<file path="src/rtl/t5_wback.sv">
// Writeback stage: picks ALU, link or load data for the GPRF write port and
// holds a load in WAIT (stalling upstream) until the data bus acknowledges.
module t5_wback #(
  parameter int unsigned XLEN = 32
) (
  input  logic            sclk,
  input  logic            srst,
  input  logic            sena,
  input  logic            xval,
  input  logic [1:0]      xhart,
  input  logic            xwre,
  input  logic [4:0]      xrd,
  input  logic [1:0]      xsel,
  input  logic [1:0]      xlsz,
  input  logic            xlsx,
  input  logic [1:0]      xadr,
  input  logic [XLEN-1:0] malu,
  input  logic [XLEN-1:0] mpc,
  input  logic [XLEN-1:0] dwb_dti,
  input  logic            dwb_ack,
  output logic            mwre,
  output logic [1:0]      mhart,
  output logic [4:0]      rd0a,
  output logic [XLEN-1:0] rd0d,
  output logic            wstall
);

  typedef enum logic [0:0] {StIdle, StWait} state_e;

  state_e          state;
  logic [1:0]      l_hart;
  logic            l_wre;
  logic [4:0]      l_rd;
  logic [1:0]      l_lsz;
  logic            l_lsx;
  logic [1:0]      l_adr;
  logic            is_load;
  logic [XLEN-1:0] idle_data;

  // Little-endian lane select plus sign/zero extension.
  function automatic logic [XLEN-1:0] align_load(input logic [XLEN-1:0] d,
                                                 input logic [1:0] sz,
                                                 input logic sx,
                                                 input logic [1:0] adr);
    logic [7:0]      b;
    logic [15:0]     h;
    logic [XLEN-1:0] r;
    b = d[{adr, 3'b000} +: 8];
    h = d[{adr[1], 4'b0000} +: 16];
    case (sz)
      2'b00:   r = {{(XLEN-8){sx & b[7]}}, b};
      2'b01:   r = {{(XLEN-16){sx & h[15]}}, h};
      default: r = d;
    endcase
    return r;
  endfunction

  assign is_load = (xsel == 2'b10);

  always_comb begin
    idle_data = malu;
    case (xsel)
      2'b01:   idle_data = mpc;
      2'b10:   idle_data = align_load(dwb_dti, xlsz, xlsx, xadr);
      default: idle_data = malu;
    endcase
  end

  assign wstall = sena & ~srst &
                  (((state == StIdle) & xval & is_load & ~dwb_ack) |
                   ((state == StWait) & ~dwb_ack));

  always_ff @(posedge sclk) begin
    if (srst) begin
      state  <= StIdle;
      mwre   <= 1'b0;
      mhart  <= 2'b00;
      rd0a   <= 5'd0;
      rd0d   <= '0;
      l_hart <= 2'b00;
      l_wre  <= 1'b0;
      l_rd   <= 5'd0;
      l_lsz  <= 2'b00;
      l_lsx  <= 1'b0;
      l_adr  <= 2'b00;
    end else if (sena) begin
      mwre <= 1'b0;
      case (state)
        StIdle: begin
          if (xval) begin
            if (!is_load || dwb_ack) begin
              mwre  <= xwre & (xrd != 5'd0);
              mhart <= xhart;
              rd0a  <= xrd;
              rd0d  <= idle_data;
            end else begin
              l_hart <= xhart;
              l_wre  <= xwre;
              l_rd   <= xrd;
              l_lsz  <= xlsz;
              l_lsx  <= xlsx;
              l_adr  <= xadr;
              state  <= StWait;
            end
          end
        end
        StWait: begin
          // Incoming x* are ignored here; only the latched load context is used.
          if (dwb_ack) begin
            mwre  <= l_wre & (l_rd != 5'd0);
            mhart <= l_hart;
            rd0a  <= l_rd;
            rd0d  <= align_load(dwb_dti, l_lsz, l_lsx, l_adr);
            state <= StIdle;
          end
        end
        default: state <= StIdle;
      endcase
    end
  end

endmodule

</file>
<file path="config.mk">
export PLATFORM = ihp-sg13g2
export DESIGN_NAME = t5_wback
export DESIGN_NICKNAME = d
export VERILOG_FILES = /design/src/rtl/t5_wback.sv
export SDC_FILE = /design/constraint.sdc
export NUM_CORES = 1
export LEC_CHECK = 0
export BUFFER_PORTS_ARGS = -buffer_cell sg13g2_buf_4
export CORE_ASPECT_RATIO = 2
export CORE_MARGIN = 30
export CORE_UTILIZATION = 57
export CTS_CLUSTER_DIAMETER = 120
export DETAILED_ROUTE_END_ITERATION = 8
export GPL_TIMING_DRIVEN = 0
export HOLD_SLACK_MARGIN = 0.1
export PLACE_DENSITY = 0.87
export SYNTH_ARGS = -nofsm -noshare
export SYNTH_HDL_FRONTEND = slang
export SYNTH_SLANG_ARGS = --single-unit
</file>
<file path="constraint.sdc">
create_clock -name sclk -period 1.97 [get_ports sclk]
set_clock_uncertainty 0.05 [all_clocks]
set_input_delay 0.2955 -clock sclk [delete_from_list [all_inputs] [get_ports sclk]]
set_output_delay 0.2955 -clock sclk [all_outputs]
set_load 0.1 [all_outputs]
</file>
==> metrics.cfg, run 1 <==
[synthesis]
avgSynthCellArea_sq_um = 13.7
yosysTopAreaCell = dfrbpq_1
synth_top_area_share = 0.320
synthCells = 605
syn-cell-area_sq_um = 8280
yosys_warnings = 1
ys_seq_area_frac = 0.320
synthTopCellsByArea = dfrbpq_1 (32%), mux2_1 (8.8%), a21oi_1 (7.7%)
synth_cell_type_count = 33
ys_ff_latch = 54

[global_route]
grt.metal4_usage = 0.00877
grt_pass1_vias = 5608
antenna_found_initial = 0
grt.busiest_layer = Metal2
overflow = 0
grt_usage = 0.113
grt_pass1_wl_mm = 41.5
grt_max_degree = 9
metal3_usage = 0.175
grt_use_metal2 = 0.279

[die]
coreArea_sq_um = 14500
pin_count = 157
nWellTaps = 0
die-area_sq_um = 33500
die_h_um = 230
die_w_um = 145
rows = 45
start_util = 0.573

[power_and_ir_drop]
ir_drop_uv = 2480
netSwitchingFraction = 0.255
pwr-share-seq = 0.529
leakagePower_nw = 267
p_clk_frac = 0.209
switching_power_w = 0.000757
p_comb_frac = 0.262
intPower_w = 0.00221
power_density_nw_per_um2 = 260

[clock_network]
cts_sinks = 54
h-tree-depth = 3
cts_tree = done
clock_path_buffers = 2
insertion_delay_ns = 0.18
cts-root-buf = buf_8
cts_hold_buf = 0
numCtsBuffers = 9
path_clk_slew_ns = 0.03

[timing]
tightest_slew_ns = 0.396
finalSetupViolCount = 0
finalCritPeriodShare = 0.958
post-route-min-period_ns = 1.89
drv_slew = 0
drv_fanout = 0
hold_viol = 0
clock.fmax_ghz = 0.530
rsz0062_at_grt = false
maxSlewHeadroom = 0.842

[routing]
num_vias = 5716
wire_per_inst_um = 32.5
drc = 0
drtIter0Drc = 591
final_antenna_net_count = 0
drt_pass1_iterations = 5
wirelength_mm = 28.2
viasPerCell = 6.59

[setup_path]
r2r-start = state
startpoint = xsel[1]
crit_arrival_ns = 1.54
cp_data_required_time_ns = 1.62
regToRegSetupSlack_ns = 0.24
critPathMaxFanout = 8
path_class = in2out
cp-end-kind = primary output
startpoint_type = input port

[job]
drv_cap = 0

[finish]
final_nets = 983
fin_area_sq_um = 11400
fin_cells = 867
final_core_util = 0.790
drive_gt1_frac = 0.240
synthToLayoutAreaGrowth_pct = 38.0
diodes = 0
final_common_cell = buf_4
layout_common_cells = buf_4 (158), buf_1 (77), a21oi_1 (70), o21ai_1 (62), a22oi_1 (55)
fill_cells = 694

[placed_design]
dp_hpwl_mm = 23.6
io_buffers = 151
place_congestion = 0.576
post-place-cells = 853
dpl_cell_area_sq_um = 11200

[hold_path]
min_from = rd0d[29]
hp-class = reg2reg

[status]
status = complete, no violations

-- power by group through the flow --
| stage | sequential [W] | clock [W] | combinational [W] |
|---|---|---|---|
| floorplan | 0.00175 | 0 | 0.000281 |
| global placement | 0.00158 | 0 | 0.000730 |
| detailed placement | 0.00159 | 0 | 0.000762 |
| CTS | 0.00157 | 0.000627 | 0.000765 |
| global route | 0.00157 | 0.000665 | 0.000823 |
| finish | 0.00157 | 0.000619 | 0.000776 |
-- cells in the mapped netlist --
master and number:
nand2_1 54, nand3b_1 8, dfrbpq_1 54, nor3_1 9, a22oi_1 55, buf_2 18
a21oi_2 2, mux4_1 1, a21oi_1 70, nor4_1 2, mux2_1 40, inv_1 21
a21o_1 27, nand4_1 3, buf_8 6, buf_1 31, or3_1 1, nor2_1 44
buf_4 7, nand2b_1 11, nand2b_2 1, nor2_2 2, or2_1 1, nand3_1 12
and3_1 1, and2_1 3, nor3_2 1, nor2b_1 22, tiehi 1, nor2b_2 2
a221oi_1 25, nand2_2 8, o21ai_1 62
-- worst max-delay path: stages --
cell and delay (ns):
buf_4 0.07, buf_2 0.13, nor2b_2 0.21, nand3_1 0.09
buf_1 0.16, buf_1 0.12, buf_1 0.17, a21oi_1 0.11
buf_4 0.19
-- state kept, by name (all words and copies together), names as in the netlist, 2 cells and up --
register / cells
mhart: 2
l_hart: 2
l_adr: 2
rd0d: 32
l_rd: 5
rd0a: 5
l_lsz: 2
-- cell type report --
class / count / area (sq um) / share of cell area
Tie cell: 54 / 392 / 0.0343
Inverter: 21 / 114 / 0.0100
Timing Repair Buffer: 198 / 2530 / 0.222
Sequential cell: 54 / 2650 / 0.232
Buffer: 62 / 631 / 0.0553
Clock inverter: 2 / 10.9 / 0.000953
Multi-Input combinational cell: 467 / 4880 / 0.427
Clock buffer: 9 / 212 / 0.0186
-- path summary, 6_finish.rpt --
kind | to | cells past startpoint
setup / recovery | wstall | 9
hold / removal | rd0d[29] | 2
setup reg to reg | rd0d[30] | 11
hold reg to reg | rd0d[29] | 2
-- metrics by stage --
stage	power, W	hold slack, ns	setup slack, ns	setup TNS [ns]
floorplan	0.00203	0.228	0.145	0
global route	0.00306	0.226	0.00461	0
CTS	0.00296	0.229	0.00269	0
finish	0.00297	0.238	0.0824	0
global placement	0.00231	0.227	0.277	0
detailed placement	0.00235	0.231	-0.0648	-0.409
-- per-layer routing --
metal / vias to the layer above / part of all wire / routed length (um)
Metal4: 8 / 0.093 / 2610
Metal2: 2647 / 0.46 / 12900
Metal3: 361 / 0.45 / 12600
Metal5: - / 0.0029 / 82
Metal1: 2700 / - / -
-- timing repair --
| item | in CTS | in global routing |
|---|---|---|
| hold endpoints to repair | 0 | 0 |
| setup endpoints to repair | 0 | 1 |
| setup buffers | 0 | 3 |
| resized for setup | 0 | 1 |
-- kinds of logic after synthesis --
| family | after synthesis | synth area share |
|---|---|---|
| compound gates | 241 | 0.306 |
| simple gates | 185 | 0.191 |
| buf+inv | 83 | 0.0901 |
| flops | 54 | 0.320 |
| mux | 41 | 0.0923 |
| other cells | 1 | 0.000877 |
No activity file was read; power rests on OpenSTA's default activity.
==> run 2, diff against run 1 <==
==> config.mk (replaced) <==
export PLATFORM = ihp-sg13g2
export DESIGN_NAME = t5_wback
export DESIGN_NICKNAME = d
export VERILOG_FILES = /design/src/rtl/t5_wback.sv
export SDC_FILE = /design/constraint.sdc
export NUM_CORES = 1
export LEC_CHECK = 0
export CORE_ASPECT_RATIO = 2
export CORE_MARGIN = 30
export CORE_UTILIZATION = 57
export CTS_CLUSTER_DIAMETER = 120
export DETAILED_ROUTE_END_ITERATION = 8
export DONT_BUFFER_PORTS = 1
export GPL_TIMING_DRIVEN = 0
export HOLD_SLACK_MARGIN = 0.1
export PLACE_DENSITY = 0.74
export SYNTH_ARGS = -nofsm -noshare
export SYNTH_HDL_FRONTEND = slang
export SYNTH_SLANG_ARGS = --single-unit
==> run 2 against run 1 <==
- critical path depth is 1 lower
- critical path type unchanged
- core utilization decreased by 15 points
- non-clock buffer count is 153 lower
- sequential share of layout area rose by 5.5 points
- die area stayed put
- global-route usage decreased by 1.1 points
- clock power is 2% higher
- largest power group unchanged
- combinational power decreased by 52%
==> metrics.cfg, run 2 (synthesis gave the netlist of run 1 again) <==
[status]
status = complete, no violations  ; unchanged

[timing]
finalSetupViolCount = 0  ; unchanged
post-route-min-period_ns = 1.85  ; was 1.89 ns
drv_fanout = 0  ; unchanged
rsz0062_at_grt = false  ; unchanged
clock.fmax_ghz = 0.541  ; was 0.530 GHz
hold_viol = 0  ; unchanged
tightest_slew_ns = 0.486  ; was 0.396 ns
drv_slew = 0  ; unchanged
finalCritPeriodShare = 0.939  ; was 0.958
fin_setup_tns_ns = 0  ; unchanged
maxSlewHeadroom = 0.806  ; was 0.842

[setup_path]
crit_arrival_ns = 1.50  ; was 1.54 ns
startpoint_type = input port  ; unchanged
cp_slowest_cell = a21oi_2  ; was nor2b_2
cpMostUsedCell = buf_2  ; was buf_1
cp_data_required_time_ns = 1.62  ; about the same
path_class = in2out  ; unchanged
critPathTopFamily = buffers and inverters  ; unchanged
critPathMaxFanout = 8  ; unchanged
path_cells = buf_4 > buf_2 > nor2b_2 > nand3_1 > buf_2 > buf_1 > buf_2 > a21oi_2  ; was buf_4 > buf_2 > nor2b_2 > nand3_1 > buf_1 > buf_1 > buf_1 > a21oi_1 > buf_4
cp-end-kind = primary output  ; unchanged
path_buf_inv = 5  ; was 6
critPathMaxStageDelay_ns = 0.37  ; was 0.21 ns

[placed_design]
dpl_cell_area_sq_um = 8980  ; was 11200 sq um
dp_hpwl_mm = 21.6  ; was 23.6 mm
io_buffers = 0  ; was 151
place_congestion = 0.588  ; was 0.576
post-place-cells = 702  ; was 853

[finish]
fin_area_sq_um = 9220  ; was 11400 sq um
final_common_cell = buf_1  ; was buf_4
largest_reg_flops = 32  ; unchanged
final_core_util = 0.638  ; was 0.790
largestRegisters = rd0d x32, l_rd x5, rd0a x5  ; unchanged
fin_cells = 714  ; was 867
fill_cells = 782  ; was 694
diodes = 0  ; unchanged
drive_gt1_frac = 0.0840  ; was 0.240
layout_common_cells = buf_1 (73), a21oi_1 (69), o21ai_1 (62), a22oi_1 (55)  ; was buf_4 (158), buf_1 (77), a21oi_1 (70), o21ai_1 (62), a22oi_1 (55)
final_nets = 830  ; was 983
multiInputGateArea_sq_um = 4880  ; about the same
ff_latch_area_sq_um = 2650  ; unchanged
regMostFlops = rd0d  ; unchanged
synthToLayoutAreaGrowth_pct = 11.4  ; was 38.0%

[global_route]
grt_pass1_vias = 4797  ; was 5608
grt_max_degree = 9  ; unchanged
grt_pass1_wl_mm = 37.1  ; was 41.5 mm
antenna_found_initial = 0  ; unchanged
overflow = 0  ; unchanged
grt_usage = 0.102  ; was 0.113

[die]
pin_count = 157  ; unchanged
die_h_um = 230  ; unchanged
rows = 45  ; unchanged
nWellTaps = 0  ; unchanged
coreArea_sq_um = 14500  ; unchanged
start_util = 0.573  ; unchanged
die_w_um = 145  ; unchanged
die-area_sq_um = 33500  ; unchanged

[job]
drv_cap = 0  ; unchanged

[clock_network]
numCtsBuffers = 9  ; unchanged
insertion_delay_ns = 0.18  ; about the same
h-tree-depth = 3  ; unchanged
cts_sinks = 54  ; unchanged
cts_hold_buf = 0  ; unchanged
cts-root-buf = buf_8  ; unchanged
clock_path_buffers = 2  ; unchanged
path_clk_slew_ns = 0.03  ; about the same
cts_tree = done  ; unchanged

[routing]
num_vias = 5021  ; was 5716
wl_metal4_mm = 2.30  ; was 2.61 mm
final_antenna_net_count = 0  ; unchanged
drc = 0  ; unchanged
viasPerCell = 7.03  ; was 6.59
wl_metal3_mm = 12.1  ; was 12.6 mm
drt_pass1_iterations = 5  ; unchanged
wire_per_inst_um = 36.1  ; was 32.5 um
wl_metal2_mm = 11.3  ; was 12.9 mm
wirelength_mm = 25.7  ; was 28.2 mm
drtIter0Drc = 469  ; was 591

[power_and_ir_drop]
power_density_nw_per_um2 = 298  ; was 260 nW/um^2
leakagePower_nw = 368  ; was 267 nW
finalPower_w = 0.00275  ; was 0.00297 W
ir_drop_uv = 4010  ; was 2480 uV

[hold_path]
hp-class = in2reg  ; was reg2reg

-- run 2: final cells by class --
type                       count  area share
clock buffer                   9      0.0230
inverter                      21      0.0124
multi-input combinational    467       0.530
tie                           54      0.0425
clock inverter                 2     0.00118
timing repair buffer          45      0.0358
buffer                        62      0.0687
sequential                    54       0.287
-- run 2: what timing repair did --
item | in CTS | in global routing
endpoints found under the hold margin | 0 | 0
pin swaps | 1 | 1
setup buffers | 1 | 0
setup endpoints to repair | 1 | 1
resized for setup | 2 | 2
-- run 2: worst paths after layout --
path | from | to | slack [ns] | depth (start not counted)
worst max register to register | l_adr[1] | rd0d[31] | 0.28 | 11
worst max-delay path | xsel[1] | wstall | 0.12 | 8
worst min-delay path | xrd[1] | l_rd[1] | 0.17 | 2
worst min register to register | l_wre | l_wre | 0.25 | 2
-- run 2: power by group --
part           switching, W  internal (W)
Combinational      0.000206      0.000167
Sequential         0.000198       0.00155
Clock              0.000289      0.000340
-- run 2: per-layer routing --
metal,GRT usage,up-vias,share of wire
Metal1,-,2396,-
Metal2,0.247,2325,0.44
Metal3,0.166,296,0.47
Metal4,0.00266,4,0.089
Metal5,0,-,0.0024
-- run 2: per-stage QoR --
stage | hold slack (ns) | worst slack, ns
after global placement | 0.237 | -0.137
final | 0.170 | 0.120
after global routing | 0.155 | 0.0338
after detailed placement | 0.242 | -0.409
after CTS | 0.154 | 0.00632
after floorplan | 0.228 | 0.145
==> run 3, diff against run 2 <==
--- a/config.mk
+++ b/config.mk
@@ -13,7 +13,8 @@
 export DONT_BUFFER_PORTS = 1
 export GPL_TIMING_DRIVEN = 0
 export HOLD_SLACK_MARGIN = 0.1
-export PLACE_DENSITY = 0.74
+export PLACE_DENSITY_LB_ADDON = 0.05
+export REMOVE_ABC_BUFFERS = 1
 export SYNTH_ARGS = -nofsm -noshare
 export SYNTH_HDL_FRONTEND = slang
 export SYNTH_SLANG_ARGS = --single-unit
==> run 3 against run 2 <==
- sequential cell count unchanged
- fmax up 3.6%
- critical path depth down 2
- core utilization down 4.2 points
- sequential share of layout area up 2.0 points
- power down 3.3%
- register-to-register slack worse by 0.03 ns
- first-iteration DRC count down 34%
- sequential power about the same
- count of clock-buffer cells in the layout unchanged
- critical endpoint unchanged
- largest cell class unchanged
==> metrics.cfg, run 3 (synthesis gave the netlist of run 1 again) <==
[placed_design]
dp_hpwl_mm = 19.3  ; was 21.6 mm
place_congestion = 0.581  ; was 0.588
io_buffers = 0  ; unchanged
dp_slack_ns = -0.259  ; was -0.409 ns

[routing]
wl_metal2_mm = 11.0  ; was 11.3 mm
dr.max_layer_used = Metal4  ; was Metal5
wire_per_inst_um = 36.6  ; was 36.1 um
wl_metal4_mm = 1.24  ; was 2.30 mm
drc = 0  ; unchanged
wl_metal3_mm = 11.7  ; was 12.1 mm
num_vias = 4609  ; was 5021
wirelength_mm = 24.0  ; was 25.7 mm
drtIter0Drc = 310  ; was 469
drt_pass1_iterations = 4  ; was 5
viasPerCell = 7.05  ; was 7.03
final_antenna_net_count = 0  ; unchanged

[clock_network]
cts-root-buf = buf_8  ; unchanged
path_clk_slew_ns = 0.03  ; about the same
h-tree-depth = 3  ; unchanged
postCtsSetupBuffers = 0  ; was 1
insertion_delay_ns = 0.18  ; about the same
cts_hold_buf = 0  ; unchanged
cts_sinks = 54  ; unchanged
clock_path_buffers = 2  ; unchanged
numCtsBuffers = 9  ; unchanged
cts_tree = done  ; unchanged

[timing]
tightest_slew_ns = 0.539  ; was 0.486 ns
setup_slack_ns = 0.185  ; was 0.120 ns
rsz0062_at_grt = false  ; unchanged
fin_setup_tns_ns = 0  ; unchanged
drv_slew = 0  ; unchanged
post-route-min-period_ns = 1.78  ; was 1.85 ns
hold_ws_ns = 0.116  ; was 0.170 ns
clock.fmax_ghz = 0.560  ; was 0.541 GHz
maxSlewHeadroom = 0.785  ; was 0.806
finalSetupViolCount = 0  ; unchanged
finalCritPeriodShare = 0.906  ; was 0.939
hold_viol = 0  ; unchanged
drv_fanout = 0  ; unchanged

[finish]
drive_gt1_frac = 0.0505  ; was 0.0840
synthToLayoutAreaGrowth_pct = 4.08  ; was 11.4%
final_common_cell = a21oi_1  ; was buf_1
diodes = 0  ; unchanged
largest_reg_flops = 32  ; unchanged
largestRegisters = rd0d x32, l_rd x5, rd0a x5  ; unchanged
final_nets = 770  ; was 830
regMostFlops = rd0d  ; unchanged
layout_common_cells = a21oi_1 (69), o21ai_1 (62), a22oi_1 (55)  ; was buf_1 (73), a21oi_1 (69), o21ai_1 (62), a22oi_1 (55)

[power_and_ir_drop]
switching_power_w = 0.000632  ; was 0.000693 W
p_comb_frac = 0.111  ; was 0.136
finalPower_w = 0.00266  ; was 0.00275 W
netSwitchingFraction = 0.237  ; was 0.252
p_clk_frac = 0.231  ; was 0.229
ir_drop_uv = 4810  ; was 4010 uV
intPower_w = 0.00203  ; was 0.00206 W
pwr-share-seq = 0.658  ; was 0.636
power_density_nw_per_um2 = 309  ; was 298 nW/um^2
leakagePower_nw = 392  ; was 368 nW

[setup_path]
path_cells = buf_2 > nor2b_2 > nand3_1 > buf_1 > buf_1 > a21oi_2  ; was buf_4 > buf_2 > nor2b_2 > nand3_1 > buf_2 > buf_1 > buf_2 > a21oi_2
path_class = reg2out  ; was in2out
crit_arrival_ns = 1.44  ; was 1.50 ns
startpoint_type = flip-flop  ; was input port
cp_data_required_time_ns = 1.62  ; about the same
cp-end-kind = primary output  ; unchanged
critPathMaxFanout = 8  ; unchanged
cpMostUsedCell = buf_1  ; was buf_2
cp_slowest_cell = a21oi_2  ; unchanged
critPathMaxStageDelay_ns = 0.40  ; was 0.37 ns

[die]
die_h_um = 230  ; unchanged
coreArea_sq_um = 14500  ; unchanged
nWellTaps = 0  ; unchanged
start_util = 0.573  ; unchanged
die-area_sq_um = 33500  ; unchanged
rows = 45  ; unchanged
pin_count = 157  ; unchanged
die_w_um = 145  ; unchanged

[status]
status = complete, no violations  ; unchanged

[global_route]
grt_pass1_wl_mm = 34.9  ; was 37.1 mm
grt_pass1_vias = 4476  ; was 4797
overflow = 0  ; unchanged
grt_usage = 0.0950  ; was 0.102
antenna_found_initial = 0  ; unchanged
grt_max_degree = 53  ; was 9

[job]
drv_cap = 0  ; unchanged

[hold_path]
hp-class = in2reg  ; unchanged

[run 3: final timing paths]
| check | from | endpoint | cells after the start | slack, ns |
|---|---|---|---|---|
| max reg2reg | state | rd0d[29] | 11 | 0.25 |
| max | state | wstall | 6 | 0.19 |
| min reg2reg | l_hart[1] | l_hart[1] | 2 | 0.24 |
| min | srst | l_lsx | 1 | 0.12 |
[run 3: metal layers]
layer   global-route usage  vias to the layer above
Metal3               0.161                      187
Metal5                   0                        -
Metal2               0.226                     2149
Metal4                   0                        0
Metal1                   -                     2273
[run 3: power groups by stage]
stage	clock network, W	registers (W)	logic (W)
3_3_place_gp	0	0.00177	0.000263
2_1_floorplan	0	0.00175	0.000221
3_5_place_dp	0	0.00177	0.000285
6_report	0.000615	0.00175	0.000295
4_1_cts	0.000628	0.00175	0.000288
5_1_grt	0.000668	0.00176	0.000327
[run 3: layout make-up]
cell class / instances / area (sq um)
inverter: 21 / 114
sequential: 54 / 2650
timing repair buffer: 47 / 352
clock buffer: 9 / 212
tie: 54 / 392
clock inverter: 2 / 10.9
multi-input combinational: 467 / 4890
fill: 844 / 5840
[run 3: through the flow]
stage / std cells / instance area [sq um] / utilization
final: 654 / 8610 / 0.596
after detailed placement: 643 / 8370 / 0.579
after floorplan: 596 / 8030 / -
after global routing: 654 / 8610 / 0.596
after CTS: 654 / 8600 / 0.595
after global placement: 596 / 8030 / 0.556
[run 3: worst max-delay path, delay by kind of cell, from the launching register on]
| kind | cells | cell delay (ns) |
|---|---|---|
| and+or+nand+nor | 2 | 0.20 |
| AOI/OAI and AO/OA | 1 | 0.40 |
| buffers and inverters | 3 | 0.48 |
| DFF | 1 | 0.18 |
[run 3: what timing repair did]
| item | CTS | global route |
|---|---|---|
| resized for setup | 3 | 5 |
| endpoints found under the hold margin | 0 | 0 |
| pin swaps | 0 | 1 |
| setup endpoints to repair | 9 | 17 |
